<file path="src/rtl/tick_gen.sv">
//------------------------------------------------------------------------------
// Module  : tick_gen
// Brief   : Tick prescaler with run/pause, single-step and a 16-bit tick counter.
//           Define TICK_FAST_SIM_EN to use SIM_DIV as the divide ratio.
// Revision: 1.0 - initial release
//------------------------------------------------------------------------------
`default_nettype none

module tick_gen #(
  parameter int CLK_HZ  = 50_000_000,
  parameter int TICK_HZ = 1,
  parameter int SIM_DIV = 10
) (
  input  logic        clk,
  input  logic        rst,
  input  logic        run,
  input  logic        step,
  output logic        tick,
  output logic        running,
  output logic [15:0] tick_cnt
);

`ifdef TICK_FAST_SIM_EN
  localparam int c_div = SIM_DIV;
`else
  localparam int c_div = CLK_HZ / TICK_HZ;
`endif
  localparam int c_cnt_w = (c_div < 2) ? 1 : $clog2(c_div);
  localparam logic [c_cnt_w-1:0] c_div_last = c_cnt_w'(c_div - 1);
  localparam bit c_cfg_bad = (c_div < 2) || (TICK_HZ < 1) ||
                             (CLK_HZ % TICK_HZ != 0) || (SIM_DIV < 1);

  if (c_cfg_bad) begin : g_cfg_err
    $error("tick_gen: divide ratio must be >= 2 and CLK_HZ a multiple of TICK_HZ");
  end

  typedef enum logic [0:0] {
    ST_PAUSE = 1'b0,
    ST_RUN   = 1'b1
  } state_t;

  state_t               r_state;
  logic [c_cnt_w-1:0]   r_div_cnt;
  logic                 r_tick;
  logic                 r_running;
  logic [15:0]          r_tick_cnt;
  logic                 r_run_s1, r_run_s;
  logic                 r_step_s1, r_step_s, r_step_d;
  logic                 w_step_edge;

  // run and step are asynchronous levels; step gets an extra flop for edge detect
  always_ff @(posedge clk or posedge rst) begin
    if (rst) begin
      r_run_s1  <= 1'b0;
      r_run_s   <= 1'b0;
      r_step_s1 <= 1'b0;
      r_step_s  <= 1'b0;
      r_step_d  <= 1'b0;
    end else begin
      r_run_s1  <= run;
      r_run_s   <= r_run_s1;
      r_step_s1 <= step;
      r_step_s  <= r_step_s1;
      r_step_d  <= r_step_s;
    end
  end

  assign w_step_edge = r_step_s & ~r_step_d;

  always_ff @(posedge clk or posedge rst) begin
    if (rst) begin
      r_state    <= ST_PAUSE;
      r_div_cnt  <= '0;
      r_tick     <= 1'b0;
      r_running  <= 1'b0;
      r_tick_cnt <= 16'h0000;
    end else begin
      r_tick <= 1'b0;
      case (r_state)
        ST_PAUSE: begin
          // run wins over a coincident step edge
          if (r_run_s) begin
            r_state   <= ST_RUN;
            r_running <= 1'b1;
          end else if (w_step_edge) begin
            r_tick     <= 1'b1;
            r_div_cnt  <= '0;
            r_tick_cnt <= r_tick_cnt + 16'd1;
          end
        end
        ST_RUN: begin
          // div_cnt is held on pause so a resume finishes the partial period
          if (!r_run_s) begin
            r_state   <= ST_PAUSE;
            r_running <= 1'b0;
          end else if (r_div_cnt == c_div_last) begin
            r_div_cnt  <= '0;
            r_tick     <= 1'b1;
            r_tick_cnt <= r_tick_cnt + 16'd1;
          end else begin
            r_div_cnt <= r_div_cnt + 1'b1;
          end
        end
        default: begin
          r_state   <= ST_PAUSE;
          r_running <= 1'b0;
        end
      endcase
    end
  end

  assign tick     = r_tick;
  assign running  = r_running;
  assign tick_cnt = r_tick_cnt;

endmodule

`default_nettype wire

</file>
<file path="config.mk">
export PLATFORM = ihp-sg13g2
export DESIGN_NAME = tick_gen
export DESIGN_NICKNAME = d
export VERILOG_FILES = /design/src/rtl/tick_gen.sv
export SDC_FILE = /design/constraint.sdc
export NUM_CORES = 1
export LEC_CHECK = 0
export ABC_AREA = 1
export BUFFER_PORTS_ARGS = -buffer_cell sg13g2_buf_2
export CAP_MARGIN = 40
export CORE_MARGIN = 17
export CORE_UTILIZATION = 45
export DETAILED_ROUTE_END_ITERATION = 12
export PLACE_DENSITY_LB_ADDON = 0.05
export SLEW_MARGIN = 20
export SYNTH_ARGS = -nofsm -noshare
export SYNTH_HDL_FRONTEND = slang
export SYNTH_SLANG_ARGS = --single-unit
</file>
<file path="constraint.sdc">
create_clock -name clk -period 2.2 [get_ports clk]
set_input_delay 0 -clock clk [delete_from_list [all_inputs] [get_ports clk]]
set_output_delay 0 -clock clk [all_outputs]
set_load 0.1 [all_outputs]
</file>
After elaboration in Yosys (flattened, before gate mapping)
Index checks and enable logic that the tools add are counted.
{"block": "word_totals", "register_bits": 50, "input_bits": 4, "word_cells": 44}
{"block": "classes", "n_addsub": 2, "n_eq_ne": 7, "mux": 19, "n_bitwise": 3, "reduce_logical": 3}
{"operator": "$mux 26", "n": 4}
{"operator": "$mux 16", "n": 4}
{"operator": "$pmux 26 s2", "n": 1}
{"operator": "$pmux 16 s2", "n": 1}
{"operator": "$add 26x1->26 const B", "n": 1}
{"operator": "$eq 26x26->1 const B", "n": 1}
{"operator": "$add 16x1->16 const B", "n": 1}
{"operator": "$ne 2x2->1 const B", "n": 4}
{"operator": "$mux 1", "n": 7}
{"operator": "$ne 2x1->1 const B", "n": 2}
{"operator": "$pmux 1 s2", "n": 2}
{"operator": "$reduce_and 4->1", "n": 1}
{"operator": "$reduce_and 3->1", "n": 1}
{"operator": "$not 1->1", "n": 2}
{"operator": "$reduce_and 2->1", "n": 1}
{"operator": "$and 1x1->1", "n": 1}

Logic depth before layout (Yosys ltp)
Gate-level depths: netlist of the first run.
{"block": "logic_depth", "ltp_word": 5, "mapped_depth": 13}

Worst setup path before layout of the first run
Ideal clock, no wire load.
{"block": "synth_path", "path_type": "register to register", "from": "register r_tick_cnt[0] (netlist: tick_cnt[0])", "to": "register r_tick_cnt[15] (netlist: tick_cnt[15])", "setup_ns": 0.137, "arrival_ns": 1.568, "t_required_ns": 2.063, "path_slack_ns": 0.495, "path_stages_with_launch": 12, "n_path_buf": 0, "synth_period_minus_slack_ns": 1.705, "path_cell_list": "dfrbpq_1 nand3_1 nor2b_1 nand2_1 nor2b_1 nand2_1 nor2b_2 nand3_1 nand2b_1 nor2_1 nand2_1 xnor2_1"}
{"block": "synth_via", "elab_chain_cells": 4, "elab_cells_between_ends": 6, "cone_classes": "add/sub (1); mux (5)"}
{"item": "start, declared", "line": "46", "text": "logic [15:0] r_tick_cnt;"}
{"item": "start signal, assigned", "line": "88", "text": "r_tick_cnt <= r_tick_cnt + 16'd1;"}
{"item": "start signal, assigned", "line": "99", "text": "r_tick_cnt <= r_tick_cnt + 16'd1;"}
{"item": "$add 16x1->16 (*)", "line": "88, 99"}
{"item": "$mux 16, on equally long branches", "line": "96, 85"}
{"item": "$mux 16, on equally long branches", "line": "93, 82"}
{"item": "$pmux 16 s2 (*)", "line": "79", "text": "case (r_state)"}
Mark *: on every way between the ends. The rest lies on a longest branch, timed or not. The select of a mux whose other input is x is not followed.
A chain may end at the register's enable or synchronous reset.

Final worst setup path of the first run
{"block": "layout_path", "from": "register r_state", "to": "register r_tick_cnt[2] (netlist: tick_cnt[2])"}
{"block": "layout_via", "elab_chain_cells": 3, "elab_cells_between_ends": 7, "cone_classes": "eq/ne (4); mux (1); bitwise (1); reduce/logical (1)"}
{"item": "start, declared", "line": "42", "text": "state_t r_state;"}
{"item": "start signal, assigned", "line": "72", "text": "r_state <= ST_PAUSE;"}
{"item": "start signal, assigned", "line": "83", "text": "r_state <= ST_RUN;"}
{"item": "start signal, assigned", "line": "94", "text": "r_state <= ST_PAUSE;"}
{"item": "$not 1->1"}
{"item": "$ne 2x2->1 (no source line)"}
{"item": "$reduce_and 4->1 (no source line)"}
Parallel ways exist; a longest one is shown, timed or not.

==> results of run 1 <==
[worst reg2reg max path, delay by kind of cell, from the launching register on]
family	cells	stage delay, ps
buffers and inverters	2	240
XOR/XNOR	1	120
AND/OR/NAND/NOR	6	1000
flip-flops	1	240
[layout make-up]
cell class | count | area share
inverter | 40 | 0.0476
clock inverter | 6 | 0.00703
clock buffer | 9 | 0.0281
sequential | 50 | 0.527
multi-input combinational | 157 | 0.324
timing repair buffer | 34 | 0.0660
[cells by family (layout without fill, tap and decap cells)]
group	after synthesis	after routing
compound gates	25	25
xor+xnor	14	14
buf+inv	42	89
flops	50	50
simple gates	118	118
[layout by cell type, fill, tap and decap left out]
cell	synthesis	final
and3_1	4	4
a21oi_1	15	15
buf_4	1	9
buf_1	0	9
xnor2_1	9	9
inv_1	38	44
and2_1	1	1
nor4_1	3	3
buf_2	0	23
nand2b_1	3	3
a221oi_1	2	2
nor4_2	1	1
nor3_2	5	5
nand2_2	3	3
xor2_1	5	5
nor3_1	13	13
inv_2	2	2
a22oi_1	3	3
dfrbpq_1	50	50
nor2_2	5	5
nand3_1	10	10
nor2_1	24	24
o21ai_1	5	5
nor2b_1	6	6
dlygate4sd3_1	0	2
nand4_1	5	5
nor2b_2	1	1
nand2_1	34	34
[power by group through the flow]
stage	Clock, mW	Combinational, mW	Sequential, mW
floorplan	0	0.0649	1.45
global placement	0	0.200	1.36
detailed placement	0	0.200	1.36
CTS	0.373	0.202	1.34
global route	0.406	0.215	1.34
finish	0.360	0.200	1.34
[synth_stat cells]
cell type	n	area, µm²
nor2_1	24	174
xnor2_1	9	131
and2_1	1	9.07
nor2_2	5	54.4
a22oi_1	3	32.5
nand4_1	5	54.4
nor2b_1	6	54.4
xor2_1	5	72.6
nor2b_2	1	12.7
nand2_2	3	32.7
nand2b_1	3	27.2
nand2_1	34	247
dfrbpq_1	50	2450
nor3_1	13	118
buf_8	1	23.6
buf_4	1	14.5
o21ai_1	5	45.4
a221oi_1	2	29.0
nor4_1	3	32.7
inv_1	38	207
a21oi_1	15	136
inv_2	2	14.5
and3_1	4	50.8
nor4_2	1	21.8
nand3_1	10	90.7
nor3_2	5	81.6
[worst max-delay path by stage]
stage,startpoint,to,slack (ps),depth (start not counted)
final,r_state,tick_cnt[2],490,9
after detailed placement,r_state,tick_cnt[5],470,9
after global placement,r_div_cnt[0],r_div_cnt[20],580,9
after CTS,r_state,tick_cnt[5],460,9
after global routing,r_state,tick_cnt[4],300,10
after floorplan,tick_cnt[0],tick_cnt[15],500,11
[routing by layer]
metal	vias to the layer above	wire [µm]	track usage	part of all wire
Metal4	0	45	0	0.0071
Metal2	763	3430	0.139	0.54
Metal3	12	2850	0.0865	0.45
Metal5	-	0	0	0
Metal1	930	-	-	-
[repair_timing]
| item | 4_1_cts | 5_1_grt |
|---|---|---|
| setup buffers | 0 | 0 |
| hold endpoints to repair | 2 | 0 |
| hold buffers | 2 | 0 |
| resized for setup | 0 | 0 |
[stage by stage]
stage	hold slack, ps	std cells
after floorplan	32.2	249
after global placement	92.4	279
after detailed placement	91.0	279
after CTS	66.2	296
after global routing	64.2	296
final	75.2	296
==> run_results.csv, run 1 <==
group,metric,value,unit
run_status,outcome,"finished, final reports clean",
setup_path,cpLargestDelayFamily,"simple AND/OR/NAND/NOR gates",
placed_design,pre_cts_ws,475,ps
die,initial_core_util,0.462,
clock_tree,clk_latency,240,ps
route,ant_nets,0,
power,p_clk_frac,0.190,
final_layout,area_growth,10.2,%
sta,finalSetupTns,0,ps
die,coreArea,9120,µm²
yosys,syn-instance-count,249,
route,vias,1705,
final_layout,filler_cell_count,524,
final_layout,nets,296,
power,internal_power,1.51,mW
die,n_tap_cell,0,
final_layout,finish.utilization,0.510,
yosys,synth-seq-cells,50,
die,rows,25,
setup_path,critical_path_class,"reg -> reg",
sta,worstMarginPinSlew,364,ps
final_layout,regArea,2450,µm²
placed_design,io_buffers,21,
yosys,synthXorXnorAreaFrac,0.0482,
power,vdd_ir_drop_max,6.19,mV
clock_tree,cts-root-buf,"buf_4",
global_route,grt_pass1_wl,10400,µm
clock_tree,numCtsBuffers,9,
sta,fin_ws,491,ps
setup_path,cp-start-kind,"flip-flop",
yosys,synth_mux_area_frac,0,
power,switching_share,0.205,
yosys,syn_area_per_cell,16.9,µm²
clock_tree,cts.clk_slew.worst_paths,50,ps
die,fp.dieW,131,µm
yosys,ys_seq_area_frac,0.581,
die,die_area,17100,µm²
global_route,first_global_vias,1795,
global_route,grt_max_degree,9,
sta,drv_fanout,0,
setup_path,worst-path-buf-inv,2,
power,fin_total_pwr,1.90,mW
sta,finalCritPeriodShare,0.777,
placed_design,dp_hpwl,4810,µm
sta,rsz0062_at_grt,"false",
setup_path,cpMaxStageDelayCell,"nor4_2",
setup_path,r2r_setup_slack,490,ps
route,first_pass_iters,4,
final_layout,n_antenna_cell,0,
setup_path,rr_worst_depth,9,
final_layout,drive_above_1_share,0.166,
clock_tree,clkSinkCount,50,
clock_tree,ctsHtreeMaxLevel,3,
placed_design,place.gp.congestion,0.470,
power,switchingPower,390,µW
sta,setup_viol,0,
route,viasPerCell,5.76,
final_layout,stdcell_area,4650,µm²
power,p_comb_frac,0.105,
min_path,hold_path_class,"in -> async",
sta,finalClockSkew,5.00,ps
placed_design,placedInstanceArea,4450,µm²
yosys,synth_compound_area_frac,0.0576,
setup_path,r2r-start,"r_state",
sta,min_period,1710,ps
route,drc,0,
global_route,globalRouteOverflowTotal,0,
route,postRouteWirelength,6330,µm
setup_path,crit_chain,"nor4_2 -> nor2_2 -> nor2_2 -> inv_2 -> nand2_2 -> nand2_2 -> buf_1 -> nor3_2 -> xor2_1",
clock_tree,cts_tree,"done",
yosys,synth_warnings,1,
global_route,grt_use_total,0.0547,
setup_path,slowest_delay,360,ps
yosys,syn_nets,253,
setup_path,end_kind,"flip-flop",
power,pwr-share-seq,0.705,
sta,hold_viol_final,0,
power,powerDensity,409,nW/µm²
final_layout,largest_register,"r_div_cnt",
setup_path,cp.required,2320,ps
setup_path,timing.rr.end,"tick_cnt[2]",
die,die_h,131,µm
route,wl_per_cell,21.4,µm
setup_path,crit_fanout,8,
yosys,synth_comb_area_leader,"simple AND/OR/NAND/NOR gates",
yosys,yosys.area_share.simple,0.252,
final_layout,largest_register_ffs,26,
final_layout,multi_input_area,1510,µm²
yosys,syn_area,4220,µm²
clock_tree,clockBufferDepth,2,
route,initialDrtViolationCount,110,
setup_path,critical_path_arrival,1830,ps
sta,fmax,0.585,GHz
sta,slew_headroom,0.855,
sta,final_max_slew_viol_count,0,
die,io_pins,22,
power,p_leak,297,nW
global_route,antenna_found_initial,0,
flow_run,maxCapViolations,0,
yosys,yosysUniqueCellTypes,26,
Note: power is estimated with default switching activity, not from simulation.
==> run 2: changes to the inputs <==
--- a/config.mk
+++ b/config.mk
@@ -5,7 +5,7 @@
 export SDC_FILE = /design/constraint.sdc
 export NUM_CORES = 1
 export LEC_CHECK = 0
-export ABC_AREA = 1
+export ABC_AREA = 0
 export BUFFER_PORTS_ARGS = -buffer_cell sg13g2_buf_2
 export CAP_MARGIN = 40
 export CORE_MARGIN = 17
==> constraint.sdc (replaced) <==
create_clock -name clk -period 1.6 [get_ports clk]
set_input_delay 0 -clock clk [delete_from_list [all_inputs] [get_ports clk]]
set_output_delay 0 -clock clk [all_outputs]
set_load 0.1 [all_outputs]
==> run 2 against run 1 <==
- clock power grew 39%
- sequential power increased by 40%
- register-to-register slack worse by 310 ps
- via count up 5.1%
- combinational power grew 49%
- synthesized cell count fell by 8.0%
- clock skew increased by 1.3 ps
- total power increased by 40%
- sequential share of layout area fell by 1.4 points
- area after synthesis up 3.6%
- utilization up 0.60 points
- worst setup slack worse by 310 ps
- largest cell class unchanged
- largest power group unchanged
==> run_results.csv, run 2 <==
group,metric,value,unit
setup_path,critical_path_arrival,1530,ps
yosys,ys_seq_area_frac,0.561,
yosys,syn_area_per_cell,19.1,µm²
clock_tree,numCtsBuffers,9,
die,n_tap_cell,0,
clock_tree,cts_setup_buffers,0,
yosys,synth_most_common_cell,"dfrbpq_1",
power,vdd_ir_drop_max,4.11,mV
setup_path,r2r-start,"r_div_cnt[13]",
die,die_h,133,µm
clock_tree,ctsHtreeMaxLevel,3,
setup_path,cp-start-kind,"flip-flop",
sta,worstMarginPinSlew,330,ps
yosys,yosys-top-cells-area,"dfrbpq_1 56%, xnor2_1 5.3%, nand4_1 5.0%",
yosys,synth-seq-cells,50,
global_route,antenna_found_initial,0,
final_layout,nets,283,
clock_tree,cts-root-buf,"buf_4",
sta,rsz0062_at_grt,"false",
final_layout,largest_register,"r_div_cnt",
clock_tree,cts.clk_slew.worst_paths,50,ps
clock_tree,cts_tree,"done",
yosys,ys.flop_type,"dfrbpq_1",
sta,drv_fanout,0,
clock_tree,clk_latency,230,ps
route,drc,0,
run_status,outcome,"finished, final reports clean",
sta,hold_viol_final,0,
flow_run,maxCapViolations,0,
setup_path,cp-startpoint,"r_div_cnt[13]",
yosys,synth_top_area_frac,0.561,
route,wl_per_cell,24.6,µm
sta,fmax,0.707,GHz
route,initialDrtViolationCount,82,
die,io_pins,22,
clock_tree,clkSinkCount,50,
global_route,use_metal4,0,
power,p_leak,297,nW
yosys,syn_nets,233,
yosys,synth_top_area_cell,"dfrbpq_1",
placed_design,placedInstanceArea,4580,µm²
global_route,first_global_vias,1840,
power,powerDensity,559,nW/µm²
route,first_pass_iters,4,
setup_path,critical_path_class,"reg -> reg",
placed_design,place.gp.congestion,0.494,
clock_tree,postCtsResizedCells,0,
final_layout,largest_register_ffs,26,
sta,finalCritPeriodShare,0.884,
yosys,yosysUniqueCellTypes,28,
setup_path,cp.required,1720,ps
final_layout,area_growth,9.31,%
global_route,grt_use_total,0.0571,
placed_design,io_buffers,21,
route,vias,1792,
sta,setup_viol,0,
sta,min_period,1410,ps
placed_design,dp_hpwl,5300,µm
global_route,use_metal2,0.145,
sta,finalClockSkew,6.27,ps
final_layout,finish.utilization,0.516,
global_route,globalRouteOverflowTotal,0,
clock_tree,clockBufferDepth,2,
route,viasPerCell,6.33,
min_path,hold_path_class,"in -> async",
final_layout,layout_commonest_cell,"dfrbpq_1",
setup_path,crit_fanout,6,
yosys,synth_warnings,1,
sta,finalSetupTns,0,ps
die,initial_core_util,0.472,
sta,final_max_slew_viol_count,0,
sta,slew_headroom,0.868,
die,coreArea,9250,µm²
global_route,grt_max_degree,9,
yosys,syn-instance-count,229,
setup_path,end_kind,"flip-flop",
route,ant_nets,0,
die,rows,25,
final_layout,layout_common_cells,"50 x dfrbpq_1, 25 x buf_1, 23 x buf_2, 22 x nor2_1, 20 x nand4_1",
global_route,grt_busiest_layer,"Metal2",
route,postRouteWirelength,6960,µm
final_layout,filler_cell_count,535,
die,die_area,17600,µm²
global_route,grt_pass1_wl,11200,µm
final_layout,n_antenna_cell,0,
yosys,synth_common_cells,"50 x dfrbpq_1, 22 x nor2_1, 20 x nand4_1, 18 x nand3_1, 16 x xnor2_1",
global_route,use_metal3,0.0900,
final_layout,stdcell_area,4770,µm²
yosys,syn_area,4370,µm²
die,fp.dieW,133,µm
final_layout,drive_above_1_share,0.120,
[run 2: cell types whose count changed after synthesis, sizes merged, moves of 7 or more]
cell / previous run / this run
a21oi: 15 / 3
and2: 1 / 11
buf: 2 / 11
inv: 40 / 5
nand2: 37 / 12
nand3: 10 / 18
nand4: 5 / 20
nor3: 18 / 4
o21ai: 5 / 13
xnor2: 9 / 16
xor2: 5 / 15
[run 2: power by group]
group          switching (mW)  internal, mW  total [mW]
sequential             0.0653          1.81        1.87
clock                   0.283         0.219       0.502
combinational           0.212        0.0847       0.297
[run 2: per-stage QoR]
stage | hold WS [ps] | std cells | power [mW] | worst slack [ps]
global route | 16.3 | 283 | 2.76 | 37.1
floorplan | 32.2 | 229 | 2.12 | 138
finish | 17.2 | 283 | 2.67 | 186
global placement | 92.3 | 266 | 2.18 | 213
detailed placement | 91.1 | 266 | 2.19 | 185
CTS | 18.2 | 283 | 2.68 | 162
[run 2: cell type report]
type	instances	area [µm²]	share of cell area
repair buffers	50	423	0.0886
clock buffers	9	131	0.0274
multi-input cells	163	1710	0.358
flip-flops and latches	50	2450	0.513
inverters	5	27.2	0.00570
clock inverters	6	32.7	0.00684
[run 2: per-layer routing]
layer / wire [µm] / vias up / share of wire
Metal1: - / 940 / -
Metal2: 3770 / 833 / 0.54
Metal3: 3130 / 19 / 0.45
Metal4: 67 / 0 / 0.0096
Metal5: 0 / - / 0
[run 2: worst paths after layout]
kind / cells after the start / slack, ps / to
max: 6 / 190 / tick_cnt[13]
min: 2 / 20 / r_step_d
max reg2reg: 6 / 190 / tick_cnt[13]
min reg2reg: 0 / 200 / r_run_s
max in group asynchronous: 5 / 990 / r_div_cnt[24]
min in group clk: 0 / 200 / r_run_s
[run 2: cells by family after synthesis]
group	after synthesis	share of synthesized area
and+or+nand+nor	111	0.240
DFF	50	0.561
xor gates and xnor gates	31	0.103
AOI/OAI and AO/OA	20	0.0444
buffers and inverters	16	0.0474
muxes	1	0.00415
[run 2: repair_timing]
| item | in CTS | in global routing |
|---|---|---|
| hold buffers | 2 | 0 |
| hold endpoints to repair | 2 | 0 |
| endpoints found under the setup margin | 0 | 0 |
[run 2: critical path, stage by stage (launching register included)]
cell and delay, ps:
dfrbpq_1 220, nand4_1 240, or3_1 190, o21ai_1 180
buf_1 180, nand4_1 160, xnor2_1 120
==> run 3: changes to the inputs <==
--- a/config.mk
+++ b/config.mk
@@ -11,7 +11,7 @@
 export CORE_MARGIN = 17
 export CORE_UTILIZATION = 45
 export DETAILED_ROUTE_END_ITERATION = 12
-export PLACE_DENSITY_LB_ADDON = 0.05
+export PLACE_DENSITY_LB_ADDON = 0.25
 export SLEW_MARGIN = 20
 export SYNTH_ARGS = -nofsm -noshare
 export SYNTH_HDL_FRONTEND = slang
==> run 3 against run 2 <==
- sequential share of layout area increased by 0.24 points
- sequential cell count unchanged
- via count decreased by 5.1%
- critical endpoint is now tick_cnt[6]
- clock-buffer cell count unchanged
- highest routed layer unchanged
- critical path type unchanged
==> run_results.csv, run 3 (synthesis gave the netlist of run 2 again) <==
group,metric,value,unit
sta,hold_viol_final,0,
final_layout,drive_above_1_share,0.121,
route,drc,0,
placed_design,placedInstanceArea,4550,µm²
setup_path,timing.rr.end,"tick_cnt[6]",
global_route,grt_use_total,0.0518,
die,fp.dieW,133,µm
placed_design,place_inst,262,
final_layout,instances_no_fill,280,
sta,finalSetupTns,0,ps
power,p_comb_frac,0.109,
clock_tree,ctsHtreeMaxLevel,3,
sta,setup_viol,0,
setup_path,r2r-start,"r_div_cnt[14]",
setup_path,worst-path-buf-inv,2,
clock_tree,cts_tree,"done",
setup_path,critical_path_arrival,1530,ps
final_layout,area_growth,8.81,%
global_route,globalRouteOverflowTotal,0,
final_layout,stdcell_area,4750,µm²
route,postRouteWirelength,6060,µm
route,wl_per_cell,21.6,µm
route,ant_nets,0,
setup_path,crit_fanout,7,
die,die_area,17600,µm²
route,vias,1700,
die,die_h,133,µm
final_layout,n_antenna_cell,0,
sta,final_max_slew_viol_count,0,
flow_run,maxCapViolations,0,
placed_design,dp_hpwl,4610,µm
clock_tree,postCtsResizedCells,0,
run_status,outcome,"finished, final reports clean",
clock_tree,numCtsBuffers,9,
placed_design,io_buffers,21,
route,initialDrtViolationCount,65,
setup_path,r2r_setup_slack,180,ps
final_layout,layout_commonest_cell,"dfrbpq_1",
power,pwr-share-seq,0.707,
clock_tree,clockBufferDepth,2,
final_layout,filler_cell_count,534,
route,viasPerCell,6.07,
die,rows,25,
setup_path,rr_worst_depth,7,
setup_path,cp.required,1700,ps
global_route,grt_max_degree,9,
sta,rsz0062_at_grt,"false",
global_route,grt_pass1_wl,10300,µm
clock_tree,clk_latency,230,ps
setup_path,crit_chain,"nand4_1 -> or3_1 -> o21ai_1 -> buf_2 -> buf_1 -> nand4_1 -> xnor2_1",
setup_path,cp-start-kind,"flip-flop",
power,powerDensity,556,nW/µm²
power,p_clk_frac,0.184,
global_route,first_global_vias,1773,
die,io_pins,22,
clock_tree,clkSinkCount,50,
min_path,hold_path_class,"in -> async",
clock_tree,cts.clk_slew.worst_paths,50,ps
final_layout,layout_common_cells,"50 x dfrbpq_1, 23 x buf_2, 22 x nor2_1, 22 x buf_1, 20 x nand4_1",
die,initial_core_util,0.472,
power,switchingPower,535,µW
die,coreArea,9250,µm²
setup_path,end_kind,"flip-flop",
final_layout,largest_register_ffs,26,
setup_path,crit_top_cell,"nand4_1",
global_route,antenna_found_initial,0,
sta,slew_headroom,0.876,
sta,worstMarginPinSlew,312,ps
clock_tree,cts-root-buf,"buf_4",
power,switching_share,0.202,
setup_path,cpLargestDelayFamily,"simple AND/OR/NAND/NOR gates",
power,internal_power,2.11,mW
setup_path,cp-startpoint,"r_div_cnt[14]",
power,vdd_ir_drop_max,5.00,mV
final_layout,nets,280,
sta,min_period,1420,ps
sta,finalClockSkew,6.04,ps
route,first_pass_iters,4,
sta,finalCritPeriodShare,0.889,
die,n_tap_cell,0,
setup_path,cpMaxStageDelayCell,"nand4_1",
sta,drv_fanout,0,
final_layout,largest_register,"r_div_cnt",
placed_design,place.gp.congestion,0.498,
setup_path,critical_path_class,"reg -> reg",
setup_path,slowest_delay,250,ps
sta,fmax,0.703,GHz
power,p_leak,300,nW
-- run 3: cell types whose count changed in the layout (fill, tap and decap cells not counted) --
cell,delta
buf_1,-3
-- run 3: power groups by stage --
| stage | Clock (mW) | Sequential [mW] | Combinational [mW] |
|---|---|---|---|
| detailed placement | 0 | 1.90 | 0.286 |
| finish | 0.485 | 1.87 | 0.288 |
| global placement | 0 | 1.89 | 0.284 |
| global route | 0.554 | 1.88 | 0.307 |
| floorplan | 0 | 2.01 | 0.105 |
| CTS | 0.508 | 1.87 | 0.290 |
-- run 3: cell type report --
| type | instances | area [µm²] | area share |
|---|---|---|---|
| clock buffers | 9 | 131 | 0.0275 |
| clock inverters | 6 | 32.7 | 0.00687 |
| inverters | 5 | 27.2 | 0.00573 |
| multi-input cells | 163 | 1710 | 0.360 |
| flip-flops and latches | 50 | 2450 | 0.515 |
| repair buffers | 47 | 401 | 0.0844 |
-- run 3: repair_timing --
action / in CTS / in global routing
setup endpoints to repair: 0 / 1
setup buffers: 0 / 1
endpoints found under the hold margin: 2 / 0
hold buffers: 2 / 0
-- run 3: worst max-delay path by stage --
| stage | depth (start not counted) | end |
|---|---|---|
| final | 7 | tick_cnt[6] |
| after global routing | 7 | tick_cnt[6] |
| after CTS | 6 | tick_cnt[6] |
| after detailed placement | 6 | tick_cnt[6] |
| after global placement | 6 | tick_cnt[8] |
| after floorplan | 6 | tick_cnt[11] |
-- run 3: per-stage QoR --
step                hold slack, ps  utilization  setup slack (ps)  power, mW
global placement              91.5        0.491               216       2.18
detailed placement            91.4        0.491               153       2.18
floorplan                     32.2            -               138       2.12
CTS                           7.44        0.513               128       2.67
global route                  16.1        0.514              50.3       2.74
finish                        22.6        0.514               178       2.64
-- run 3: worst register-to-register path: stages, from the launching register on --
cell and delay, ps:
dfrbpq_1 210, nand4_1 250, or3_1 190, o21ai_1 100, buf_2 120, buf_1 140
nand4_1 160, xnor2_1 130
-- run 3: per-layer routing --
layer | track usage | wire (µm) | share of wire | vias up
Metal4 | 0.00268 | 167 | 0.028 | 0
Metal3 | 0.0844 | 2820 | 0.47 | 24
Metal5 | 0 | 0 | 0 | -
Metal2 | 0.125 | 3070 | 0.51 | 742
Metal1 | - | - | - | 934
